==> src/rtl/instr_fetch.sv <==
// instr_fetch: in-order fetch stage around the PC register; accepted requests reach decode 1 cycle after their response, up to 1 instr/cycle.
// Requests stop when queue + in-flight reach QDEPTH; decode back-pressure holds the head stable. `FETCH_PERF_CNT_EN adds stall/flush counters.
module instr_fetch #(
    parameter int unsigned QDEPTH     = 4,
    parameter logic [31:0] RESET_ADDR = 32'h0000_0000
) (
    input  logic        clk,
    input  logic        rst,
    input  logic [31:0] pc_i,
    output logic [31:0] next_addr_o,
    output logic        imem_req_valid_o,
    input  logic        imem_req_ready_i,
    output logic [31:0] imem_req_addr_o,
    input  logic        imem_rsp_valid_i,
    input  logic [31:0] imem_rsp_data_i,
    input  logic        redirect_i,
    input  logic [31:0] redirect_addr_i,
    output logic        id_valid_o,
    input  logic        id_ready_i,
    output logic [31:0] id_instr_o,
    output logic [31:0] id_pc_o
`ifdef FETCH_PERF_CNT_EN
    ,
    output logic [31:0] stall_cnt_o,
    output logic [31:0] flush_cnt_o
`endif
);

    localparam int unsigned IW = $clog2(QDEPTH);
    localparam int unsigned PW = IW + 1;

    typedef logic [PW-1:0] ptr_t;
    localparam ptr_t           PTR_ONE = ptr_t'(1);
    localparam logic [PW:0]    QD      = QDEPTH[PW:0];

    ptr_t              wr_ptr_q, wr_ptr_d, fill_ptr_q, fill_ptr_d;
    ptr_t              rd_ptr_q, rd_ptr_d, drop_cnt_q, drop_cnt_d;
    logic [QDEPTH-1:0] filled_q, filled_d;
    logic [31:0]       pc_q    [QDEPTH];
    logic [31:0]       pc_d    [QDEPTH];
    logic [31:0]       instr_q [QDEPTH];
    logic [31:0]       instr_d [QDEPTH];

    logic [IW-1:0] wr_idx, fill_idx, rd_idx;
    ptr_t          occ;
    logic [PW:0]   inflight;
    logic          full, req_acc, rsp_fill, rsp_drop, deq;

    assign wr_idx   = wr_ptr_q[IW-1:0];
    assign fill_idx = fill_ptr_q[IW-1:0];
    assign rd_idx   = rd_ptr_q[IW-1:0];

    // Responses still owed to dropped requests count against capacity too.
    assign occ      = wr_ptr_q - rd_ptr_q;
    assign inflight = {1'b0, occ} + {1'b0, drop_cnt_q};
    assign full     = (inflight >= QD);

    assign imem_req_valid_o = !rst && !redirect_i && !full;
    assign imem_req_addr_o  = pc_i;
    assign req_acc          = imem_req_valid_o && imem_req_ready_i;

    assign rsp_drop = imem_rsp_valid_i && (drop_cnt_q != '0);
    assign rsp_fill = imem_rsp_valid_i && (drop_cnt_q == '0);

    assign id_valid_o = !rst && filled_q[rd_idx] && (rd_ptr_q != fill_ptr_q);
    assign id_instr_o = instr_q[rd_idx];
    assign id_pc_o    = pc_q[rd_idx];
    assign deq        = id_valid_o && id_ready_i;

    always_comb begin
        next_addr_o = pc_i;
        if (rst)
            next_addr_o = RESET_ADDR;
        else if (redirect_i)
            next_addr_o = {redirect_addr_i[31:2], 2'b00};
        else if (req_acc)
            next_addr_o = pc_i + 32'd4;
    end

    always_comb begin
        wr_ptr_d   = wr_ptr_q;
        fill_ptr_d = fill_ptr_q;
        rd_ptr_d   = rd_ptr_q;
        drop_cnt_d = drop_cnt_q;
        filled_d   = filled_q;
        pc_d       = pc_q;
        instr_d    = instr_q;
        if (redirect_i) begin
            // Everything requested but not yet returned becomes a drop, minus this cycle's response.
            wr_ptr_d   = '0;
            fill_ptr_d = '0;
            rd_ptr_d   = '0;
            filled_d   = '0;
            drop_cnt_d = (wr_ptr_q - fill_ptr_q) + drop_cnt_q
                         - {{(PW-1){1'b0}}, imem_rsp_valid_i};
        end else begin
            if (req_acc) begin
                pc_d[wr_idx]     = pc_i;
                filled_d[wr_idx] = 1'b0;
                wr_ptr_d         = wr_ptr_q + PTR_ONE;
            end
            if (rsp_drop)
                drop_cnt_d = drop_cnt_q - PTR_ONE;
            if (rsp_fill) begin
                instr_d[fill_idx]  = imem_rsp_data_i;
                filled_d[fill_idx] = 1'b1;
                fill_ptr_d         = fill_ptr_q + PTR_ONE;
            end
            if (deq) begin
                filled_d[rd_idx] = 1'b0;
                rd_ptr_d         = rd_ptr_q + PTR_ONE;
            end
        end
    end

    always_ff @(posedge clk) begin
        if (rst) begin
            wr_ptr_q   <= '0;
            fill_ptr_q <= '0;
            rd_ptr_q   <= '0;
            drop_cnt_q <= '0;
            filled_q   <= '0;
        end else begin
            wr_ptr_q   <= wr_ptr_d;
            fill_ptr_q <= fill_ptr_d;
            rd_ptr_q   <= rd_ptr_d;
            drop_cnt_q <= drop_cnt_d;
            filled_q   <= filled_d;
        end
    end

    always_ff @(posedge clk) begin
        pc_q    <= pc_d;
        instr_q <= instr_d;
    end

`ifdef FETCH_PERF_CNT_EN
    logic [31:0] stall_cnt_q, stall_cnt_d, flush_cnt_q, flush_cnt_d;

    always_comb begin
        stall_cnt_d = stall_cnt_q;
        flush_cnt_d = flush_cnt_q;
        if (!redirect_i && full && (stall_cnt_q != '1))
            stall_cnt_d = stall_cnt_q + 32'd1;
        if (redirect_i && (flush_cnt_q != '1))
            flush_cnt_d = flush_cnt_q + 32'd1;
    end

    always_ff @(posedge clk) begin
        if (rst) begin
            stall_cnt_q <= '0;
            flush_cnt_q <= '0;
        end else begin
            stall_cnt_q <= stall_cnt_d;
            flush_cnt_q <= flush_cnt_d;
        end
    end

    assign stall_cnt_o = stall_cnt_q;
    assign flush_cnt_o = flush_cnt_q;
`endif

`ifndef SYNTHESIS
    a_rsp_has_request: assert property (@(posedge clk) disable iff (rst)
        imem_rsp_valid_i |-> ((fill_ptr_q != wr_ptr_q) || (drop_cnt_q != '0)));
`endif

endmodule

==> config.mk <==
export PLATFORM = ihp-sg13g2
export DESIGN_NAME = instr_fetch
export DESIGN_NICKNAME = d
export VERILOG_FILES = /design/src/rtl/instr_fetch.sv
export SDC_FILE = /design/constraint.sdc
export NUM_CORES = 1
export LEC_CHECK = 0
export ABC_AREA = 1
export CAP_MARGIN = 20
export CORE_AREA = 18 18 165 277
export CTS_BUF_LIST = sg13g2_buf_8
export CTS_CLUSTER_DIAMETER = 150
export DETAILED_ROUTE_END_ITERATION = 10
export DIE_AREA = 0 0 183 295
export DONT_BUFFER_PORTS = 1
export GPL_TIMING_DRIVEN = 1
export PLACE_DENSITY = 0.83
export SLEW_MARGIN = 20
export SYNTH_ARGS = -nofsm -noshare
export SYNTH_HDL_FRONTEND = slang
export SYNTH_SLANG_ARGS = --single-unit
==> constraint.sdc <==
create_clock -name clk -period 5.5 [get_ports clk]
set_input_delay 1.1 -clock clk [delete_from_list [all_inputs] [get_ports clk]]
set_output_delay 1.1 -clock clk [all_outputs]
set_load 0.1 [all_outputs]
==> results of run 1 <==
==> registers in the layout (all words and copies together), names as in the netlist <==
| register | flops |
|---|---|
| fill_ptr_q | 3 |
| wr_ptr_q | 3 |
| instr_q | 128 |
| pc_q | 128 |
| drop_cnt_q | 3 |
| rd_ptr_q | 3 |
| filled_q | 4 |
==> synth_stat cells, drive strengths merged <==
library cell,count
a21o,1
a21oi,30
a221oi,1
a22oi,150
and2,1
buf,140
dfrbpq,272
inv,95
nand2,383
nand2b,3
nand3,11
nand4,9
nor2,36
nor2b,7
nor3,25
nor4,3
o21ai,278
or2,1
tiehi,1
xnor2,34
==> layout by cell type, fill, tap and decap left out, types with 9 or more instances in the layout <==
cell type / synthesis / final
nand2_1: 380 / 380
o21ai_1: 278 / 278
dfrbpq_1: 272 / 272
tiehi: 1 / 272
a22oi_1: 150 / 150
buf_1: 133 / 148
inv_1: 92 / 92
buf_8: 3 / 49
xnor2_1: 34 / 34
nor2_1: 33 / 33
a21oi_1: 30 / 30
nor3_1: 21 / 21
nand3_1: 11 / 11
buf_2: 1 / 10
nand4_1: 9 / 9
==> power by group through the flow <==
stage / logic, W / registers (W) / clock network, W
3_5_place_dp: 0.000940 / 0.00312 / 0
2_1_floorplan: 0.000884 / 0.00309 / 0
3_3_place_gp: 0.000921 / 0.00311 / 0
6_report: 0.000940 / 0.00309 / 0.00114
5_1_grt: 0.000999 / 0.00311 / 0.00122
4_1_cts: 0.000942 / 0.00309 / 0.00115
==> final cells by class <==
type / instances / area, µm²
Fill cell: 1777 / 10900
Multi-Input combinational cell: 973 / 8620
Clock buffer: 49 / 1160
Sequential cell: 272 / 13300
Inverter: 95 / 526
Tie cell: 272 / 1970
Timing Repair Buffer: 158 / 1160
==> worst register-to-register path: stages, from the launching register on <==
cell	delay [ns]
dfrbpq_1	0.26
inv_2	0.11
nor2_1	0.07
a21oi_1	0.05
xnor2_1	0.14
nor2b_2	0.10
and2_1	0.40
nand2_1	0.24
inv_1	0.13
nand3_1	0.33
buf_1	0.22
buf_1	0.16
buf_1	0.16
buf_1	0.17
o21ai_1	0.13
==> worst paths after layout <==
check / end / slack (ns) / cells past startpoint
min: instr_q[83] / 0.29 / 2
min reg2reg: instr_q[83] / 0.29 / 2
max: next_addr_o[28] / 0.75 / 13
max reg2reg: pc_q[96] / 2.70 / 14
==> per-stage QoR <==
stage                     instance area (µm²)  total power [W]
after floorplan                         25600          0.00397
after global placement                  25600          0.00403
after detailed placement                25600          0.00406
after CTS                               26800          0.00518
after global routing                    26800          0.00533
final                                   26800          0.00517
==> per-layer routing <==
layer   track usage, %  share of wire, %  up-vias
Metal1               -                 -     5601
Metal2            29.7                54     4893
Metal3            16.2                42      302
Metal4           0.762               4.5        4
Metal5               0             0.076        -
==> kinds of logic (layout without fill, tap and decap cells) <==
kind of cell    count (synthesis)  after routing
other cells                     1            272
xor+xnor                       34             34
flops                         272            272
buf+inv                       235            302
simple gates                  479            479
compound gates                460            460
==> results.json, run 1 <==
{
  "die_y_um": 295,
  "final_util_pct": 71.1,
  "critPathMaxStageDelay_ns": 0.44,
  "fmax_ghz": 0.210,
  "rsz0062_at_grt": "no",
  "first_pass_iters": 5,
  "synth-seq-cells": 272,
  "finalNonFillerCells": 1819,
  "clkLatencyLatePin_ns": 0.28,
  "vdd.ir_drop.worst_uv": 4420,
  "setup_ws_ns": 0.745,
  "cts_root_buf": "buf_8",
  "avgSynthCellArea_um2": 15.9,
  "synthCells": 1481,
  "path_common_cell": "nand4_1",
  "die-area_mm2": 0.0540,
  "r2r_start": "wr_ptr_q[1]",
  "ys.warnings.count": 1,
  "holdCritPathClass": "flop to flop",
  "synth_top_area_share_pct": 56.5,
  "synthXorXnorAreaFrac_pct": 2.09,
  "wl_metal4_um": 2080,
  "taps": 0,
  "synth-simple-area-share_pct": 15.6,
  "finClkSkew_ns": 0.00743,
  "crit_chain": "nor2_2 > inv_4 > nor2_2 > nor2b_2 > nand4_1 > nor3_2 > nand4_1 > nor3_2 > nand4_1 > nor4_1 > a21oi_1 > a21oi_1 > buf_2",
  "drc": 0,
  "htreeDepth": 3,
  "final_hold_viol_count": 0,
  "grt_usage_pct": 11.3,
  "overflow": 0,
  "hold_start": "instr_q[83]",
  "slew_violations": 0,
  "synth.distinct_cells": 31,
  "place.gp.congestion": 0.547,
  "fin_setup_tns_ns": 0,
  "cts.clk_slew.worst_paths_ns": 0.03,
  "synth_compound_area_share_pct": 18.9,
  "slew_headroom_pct": 60.2,
  "wl_per_cell_um": 25.2,
  "vias": 10800,
  "period_needed_ns": 4.75,
  "ant_nets": 0,
  "start_util_pct": 62.7,
  "syn_area_mm2": 0.0236,
  "area_growth_pct": 13.4,
  "status": "finished, final reports clean",
  "synth_mux_area_share_pct": 0,
  "synth_comb_area_leader": "compound AO/OA/AOI/OAI gates",
  "grt_pass1_vias": 10702,
  "antenna_found_initial": 0,
  "pre_cts_ws_ns": 0.731,
  "startpoint_type": "input pin",
  "whs_ns": 0.289,
  "switching_share_pct": 26.2,
  "cts_setup_buffers": 0,
  "metal3_length_um": 19000,
  "setup_viol": 0,
  "power.internal_w": 0.00382,
  "drtIter0Drc": 656,
  "maxCapViolCount": 0,
  "io_pins": 232,
  "min_period_over_period_pct": 86.4,
  "n_antenna_cell": 0,
  "grt_max_degree": 9,
  "crit_required_ns": 4.40,
  "routed_wl_um": 45800,
  "crit_family": "simple AND/OR/NAND/NOR gates",
  "p_seq_share_pct": 59.8,
  "crit_fanout": 7,
  "num_rows": 68,
  "power_density_mw_per_mm2": 193,
  "cts_buffers": 43,
  "worst_pin_slew_ns": 0.997,
  "crit_start": "redirect_i",
  "drt-metal2-wl_um": 24700,
  "clockPowerShare_pct": 22.0,
  "endpoint_kind": "output port",
  "drive_above_1_share_pct": 4.12,
  "grt_pass1_wl_um": 71400,
  "netSwitchingPower_w": 0.00135,
  "crit_type": "input pin to output port",
  "arrival_ns": 3.65,
  "coreArea_mm2": 0.0376,
  "ys_seq_area_share_pct": 56.5,
  "fp.dieW_um": 183,
  "fanout_violations": 0,
  "total_leakage_power_nw": 803,
  "cts_tree": "done",
  "post_cts_resize_count": 0,
  "path_buf_inv": 2,
  "pwr-share-comb_pct": 18.2,
  "clockBufferDepth": 3,
  "critPathSlowestCell": "nand4_1",
  "placed_cells": 1770,
  "synth_area_leaders": "dfrbpq_1 (56%), nand2_1 (12%), o21ai_1 (11%)",
  "cts_hold_repair.buffers": 0,
  "routed_via_density": 5.94,
  "final_nets": 1917,
  "cts.sinks": 272,
  "yosysTopAreaCell": "dfrbpq_1",
  "port_buffers": 0,
  "dpl.hpwl_um": 36600
}
No activity file was read; power rests on OpenSTA's default activity.
==> inputs of run 2 (changes only) <==
- CELL_PAD_IN_SITES_DETAIL_PLACEMENT: unset -> 0
- CELL_PAD_IN_SITES_GLOBAL_PLACEMENT: unset -> 1
- CORE_AREA: 18 18 165 277 -> 18 18 178 299
- DIE_AREA: 0 0 183 295 -> 0 0 196 317
- PLACE_DENSITY: 0.83 -> unset
- PLACE_DENSITY_LB_ADDON: unset -> 0.1
==> run 2 against run 1 <==
Register-to-register slack improved by 0.08 ns. Non-clock buffer count rose by 7. Critical path depth rose by 2. Combinational power barely moved. First-iteration DRC count fell by 12%. Critical path type unchanged. Clock-buffer cell count did not move. Worst hold slack improved by 0.0013 ns. Critical endpoint is now next_addr_o[31]. Wire length rose by 5.6%. Die area rose by 15%. Clock skew barely moved. Sequential share of layout area fell by 0.11 points. Largest power group unchanged. Sequential power barely moved.
==> results.json, run 2 (synthesis gave the netlist of run 1 again) <==
{
  "status": "finished, final reports clean",
  "ant_nets": 0,
  "crit_family": "simple AND/OR/NAND/NOR gates",
  "finClkSkew_ns": 0.00726,
  "power_w": 0.00517,
  "n_antenna_cell": 0,
  "setup_viol": 0,
  "final_nets": 1924,
  "drc": 0,
  "whs_endpoint": "instr_q[85]",
  "routed_via_density": 5.88,
  "crit_type": "input pin to output port",
  "slew_headroom_pct": 61.5,
  "cts_tree": "done",
  "clockBufferDepth": 3,
  "first_pass_iters": 5,
  "grt_max_degree": 9,
  "ff2ff_path_depth": 14,
  "dpl.hpwl_um": 38300,
  "vias": 10730,
  "drive_above_1_share_pct": 4.11,
  "taps": 0,
  "path_buf_inv": 2,
  "reg2reg_to": "pc_q[29]",
  "hold_start": "instr_q[85]",
  "rsz0062_at_grt": "no",
  "num_rows": 74,
  "cts_root_buf": "buf_8",
  "clkLatencyLatePin_ns": 0.29,
  "wl_per_cell_um": 26.5,
  "place.gp.congestion": 0.596,
  "worst_pin_slew_ns": 0.966,
  "vdd.ir_drop.worst_uv": 2990,
  "holdCritPathClass": "flop to flop",
  "top_regs": "instr_q (128), pc_q (128), filled_q (4)",
  "antenna_found_initial": 0,
  "cts_buffers": 43,
  "reg2reg_slack_ns": 2.78,
  "post_cts_resize_count": 0,
  "placed_cell_area_mm2": 0.0257,
  "cts_setup_buffers": 0,
  "layout_commonest_cell": "nand2_1",
  "htreeDepth": 3,
  "drtIter0Drc": 575,
  "hold_depth": 2,
  "io_pins": 232,
  "power_density_mw_per_mm2": 193,
  "endpoint_kind": "output port",
  "overflow": 0,
  "period_needed_ns": 4.77,
  "grt_usage_pct": 10.2,
  "maxCapViolCount": 0,
  "crit_required_ns": 4.40,
  "min_period_over_period_pct": 86.7,
  "die_y_um": 317,
  "port_buffers": 0,
  "final_hold_viol_count": 0,
  "grt_pass1_wl_um": 73800,
  "cts.sinks": 272,
  "critPathSlowestCell": "nand4_1",
  "crit_chain": "nor2_2 > inv_4 > nor2_2 > nor2b_2 > nand4_1 > nor3_2 > nand4_1 > nor3_2 > nand4_1 > nor3_2 > nand3_1 > nand2_1 > nor2b_2 > nor2b_1 > buf_4",
  "routed_wl_um": 48300,
  "critPathMaxStageDelay_ns": 0.46,
  "fp.dieW_um": 196,
  "total_leakage_power_nw": 1210,
  "crit_fanout": 7,
  "fin_setup_tns_ns": 0,
  "fanout_violations": 0,
  "cts.clk_slew.worst_paths_ns": 0.03,
  "grt_pass1_vias": 10743,
  "whs_ns": 0.290,
  "fmax_ghz": 0.210,
  "startpoint_type": "input pin",
  "r2r_start": "rd_ptr_q[0]",
  "area_growth_pct": 13.7,
  "final_cell_mix": "nand2_1 (380), o21ai_1 (278), dfrbpq_1 (272), tiehi (272), buf_1 (155)",
  "start_util_pct": 52.9,
  "die-area_mm2": 0.0621,
  "design_area_mm2": 0.0268,
  "coreArea_mm2": 0.0446,
  "cts_hold_repair.buffers": 0,
  "arrival_ns": 3.67,
  "slew_violations": 0
}
run 2: worst reg2reg max path, stage by stage (launching register included):
cell	delay [ns]
dfrbpq_1	0.31
nand2_2	0.11
a21oi_1	0.11
xnor2_1	0.09
nor2b_2	0.07
and2_1	0.40
nand2_1	0.17
nor2_1	0.17
nand2_1	0.13
buf_1	0.18
buf_1	0.17
buf_1	0.19
buf_1	0.18
buf_1	0.19
o21ai_1	0.12
run 2: layout make-up:
| type | instances | area [µm²] |
|---|---|---|
| Fill cell | 2463 | 17700 |
| Sequential cell | 272 | 13300 |
| Multi-Input combinational cell | 973 | 8620 |
| Tie cell | 272 | 1970 |
| Timing Repair Buffer | 165 | 1230 |
| Clock buffer | 49 | 1160 |
| Inverter | 95 | 526 |
run 2: where the power goes:
part	internal, W	switching [W]
clock	0.000655	0.000491
sequential	0.00301	0.0000799
combinational	0.000153	0.000783
run 2: worst max-delay path by stage:
stage                     startpoint         endpoint  slack (ns)  depth (start not counted)
after floorplan           redirect_i  next_addr_o[18]        1.19                         15
after global placement    redirect_i  next_addr_o[28]        0.73                         13
after detailed placement  redirect_i  next_addr_o[28]        0.71                         13
after CTS                 redirect_i  next_addr_o[28]        0.72                         13
after global routing      redirect_i  next_addr_o[28]        0.49                         13
final                     redirect_i  next_addr_o[31]        0.73                         15
run 2: per-layer routing:
layer	track usage, %	wire (µm)
Metal2	26.4	26400
Metal3	15.3	20600
Metal4	0.253	1370
Metal5	0	0
run 2: metrics by stage:
| stage | cells | utilization, % | setup slack (ns) |
|---|---|---|---|
| floorplan | 1752 | - | 1.19 |
| global placement | 1777 | 57.6 | 0.735 |
| detailed placement | 1777 | 57.6 | 0.711 |
| CTS | 1826 | 60.2 | 0.717 |
| global route | 1826 | 60.2 | 0.489 |
| finish | 1826 | 60.2 | 0.730 |
==> inputs of run 3 (changes only) <==
- CORE_AREA: 18 18 178 299 -> 25 25 185 306
- DIE_AREA: 0 0 196 317 -> 0 0 210 331
- PLACE_DENSITY: unset -> 0.85
- PLACE_DENSITY_LB_ADDON: 0.1 -> unset
- SKIP_LAST_GASP: unset -> 1
==> run 3 against run 2 <==
Global-route usage down 0.61 points. Final area about the same. Sequential share of layout area about the same. Wire length up 5.1%. Die area up 12%. Combinational power up 2%. Critical endpoint is now next_addr_o[28]. Largest cell class unchanged.
==> results.json, run 3 (synthesis gave the netlist of run 1 again) <==
{
  "status": "finished, final reports clean",
  "area_growth_pct": 13.8,
  "rsz0062_at_grt": "no",
  "hold_start": "instr_q[36]",
  "metal2_usage_pct": 25.5,
  "ant_nets": 0,
  "clkLatencyLatePin_ns": 0.30,
  "grt_pass1_wl_um": 76600,
  "overflow": 0,
  "crit_start": "redirect_i",
  "min_period_over_period_pct": 87.1,
  "drtIter0Drc": 731,
  "final_cell_mix": "nand2_1 (380), o21ai_1 (278), dfrbpq_1 (272), tiehi (272), buf_1 (155)",
  "io_pins": 232,
  "start_util_pct": 53.7,
  "worst_pin_slew_ns": 0.976,
  "grt_pass1_vias": 10824,
  "cts_buffers": 43,
  "taps": 0,
  "total_leakage_power_nw": 1170,
  "place.gp.congestion": 0.593,
  "endpoint_kind": "output port",
  "crit_fanout": 7,
  "die-area_mm2": 0.0695,
  "slew_violations": 0,
  "finalNonFillerCells": 1827,
  "startpoint_type": "input pin",
  "coreArea_mm2": 0.0440,
  "fanout_violations": 0,
  "cts_setup_buffers": 0,
  "die_y_um": 331,
  "port_buffers": 0,
  "drc": 0,
  "cts_root_buf": "buf_8",
  "final_nets": 1925,
  "fin_setup_tns_ns": 0,
  "drive_above_1_share_pct": 4.16,
  "crit_type": "input pin to output port",
  "first_pass_iters": 4,
  "r2r_start": "rd_ptr_q[1]",
  "reg2reg_slack_ns": 2.67,
  "slew_headroom_pct": 61.1,
  "grt_usage_pct": 9.56,
  "final_hold_viol_count": 0,
  "grt_busiest_layer": "Metal2",
  "n_fill_cell": 2407,
  "maxCapViolCount": 0,
  "antenna_found_initial": 0,
  "metal3_usage_pct": 14.0,
  "cts.clk_slew.worst_paths_ns": 0.03,
  "grt_max_degree": 9,
  "routed_wl_um": 50800,
  "fp.dieW_um": 210,
  "vdd.ir_drop.worst_uv": 5570,
  "holdCritPathClass": "flop to flop",
  "cts_tree": "done",
  "fmax_ghz": 0.209,
  "finClkSkew_ns": 0.00947,
  "top_regs": "instr_q (128), pc_q (128), filled_q (4)",
  "gr-usage-metal4_pct": 0.0316,
  "cts.sinks": 272,
  "routed_via_density": 6.02,
  "num_rows": 73,
  "cts_hold_repair.buffers": 0,
  "htreeDepth": 3,
  "setup_viol": 0,
  "clockBufferDepth": 3,
  "period_needed_ns": 4.79,
  "dpl.hpwl_um": 40300,
  "post_cts_resize_count": 0,
  "crit_required_ns": 4.40,
  "placed_cells": 1778,
  "wl_per_cell_um": 27.8,
  "vias": 11000,
  "arrival_ns": 3.69,
  "n_antenna_cell": 0,
  "power_density_mw_per_mm2": 194,
  "layout_commonest_cell": "nand2_1"
}
==> run 3: cell types whose count changed in the layout (fill, tap and decap cells not counted) <==
cell | before | now
buf_8 | 49 | 50
buf_2 | 8 | 9
buf_4 | 2 | 1
==> run 3: area by class of cell <==
cell class              count  area, µm²  area share (%)
tie cells                 272       1970            7.35
repair buffers            166       1240            4.64
inverters                  95        526            1.96
clock buffers              49       1160            4.30
flip-flops and latches    272      13300            49.6
multi-input cells         973       8620            32.1
==> run 3: path summary, 6_finish.rpt <==
| check | end | cells past startpoint |
|---|---|---|
| setup / recovery | next_addr_o[28] | 13 |
| hold / removal | instr_q[36] | 2 |
| setup reg to reg | pc_q[25] | 14 |
| hold reg to reg | instr_q[36] | 2 |
==> run 3: power breakdown <==
group          internal [W]  switching (W)  total [W]
Sequential          0.00301      0.0000838    0.00309
Clock              0.000656       0.000495    0.00115
Combinational      0.000154       0.000798   0.000952
Total               0.00382        0.00138    0.00520
==> run 3: through the flow <==
stage	total power (W)	util [%]	hold slack, ns	setup slack [ns]	cell area [µm²]
2_1_floorplan	0.00397	-	0.268	1.19	25600
3_3_place_gp	0.00406	58.4	0.277	0.790	25700
3_5_place_dp	0.00408	58.4	0.281	0.725	25700
4_1_cts	0.00522	61.1	0.291	0.721	26800
5_1_grt	0.00537	61.1	0.298	0.515	26800
6_report	0.00520	61.1	0.289	0.711	26800
==> run 3: worst max-delay path, stage by stage <==
cell and delay [ns]:
nor2_2 0.13, inv_4 0.06, nor2_2 0.05, nor2b_2 0.12, nand4_1 0.24, nor3_2 0.14
nand4_1 0.24, nor3_2 0.31, nand4_1 0.53, nor4_1 0.22, a21oi_1 0.11, a21oi_1 0.24
buf_8 0.18
==> run 3: per-layer routing <==
layer   share of wire, %  up-vias  wire length [µm]
Metal2                55     5134             27800
Metal5                 0        -                 0
Metal1                 -     5622                 -
Metal3                42      244             21500
Metal4               3.0        0              1510
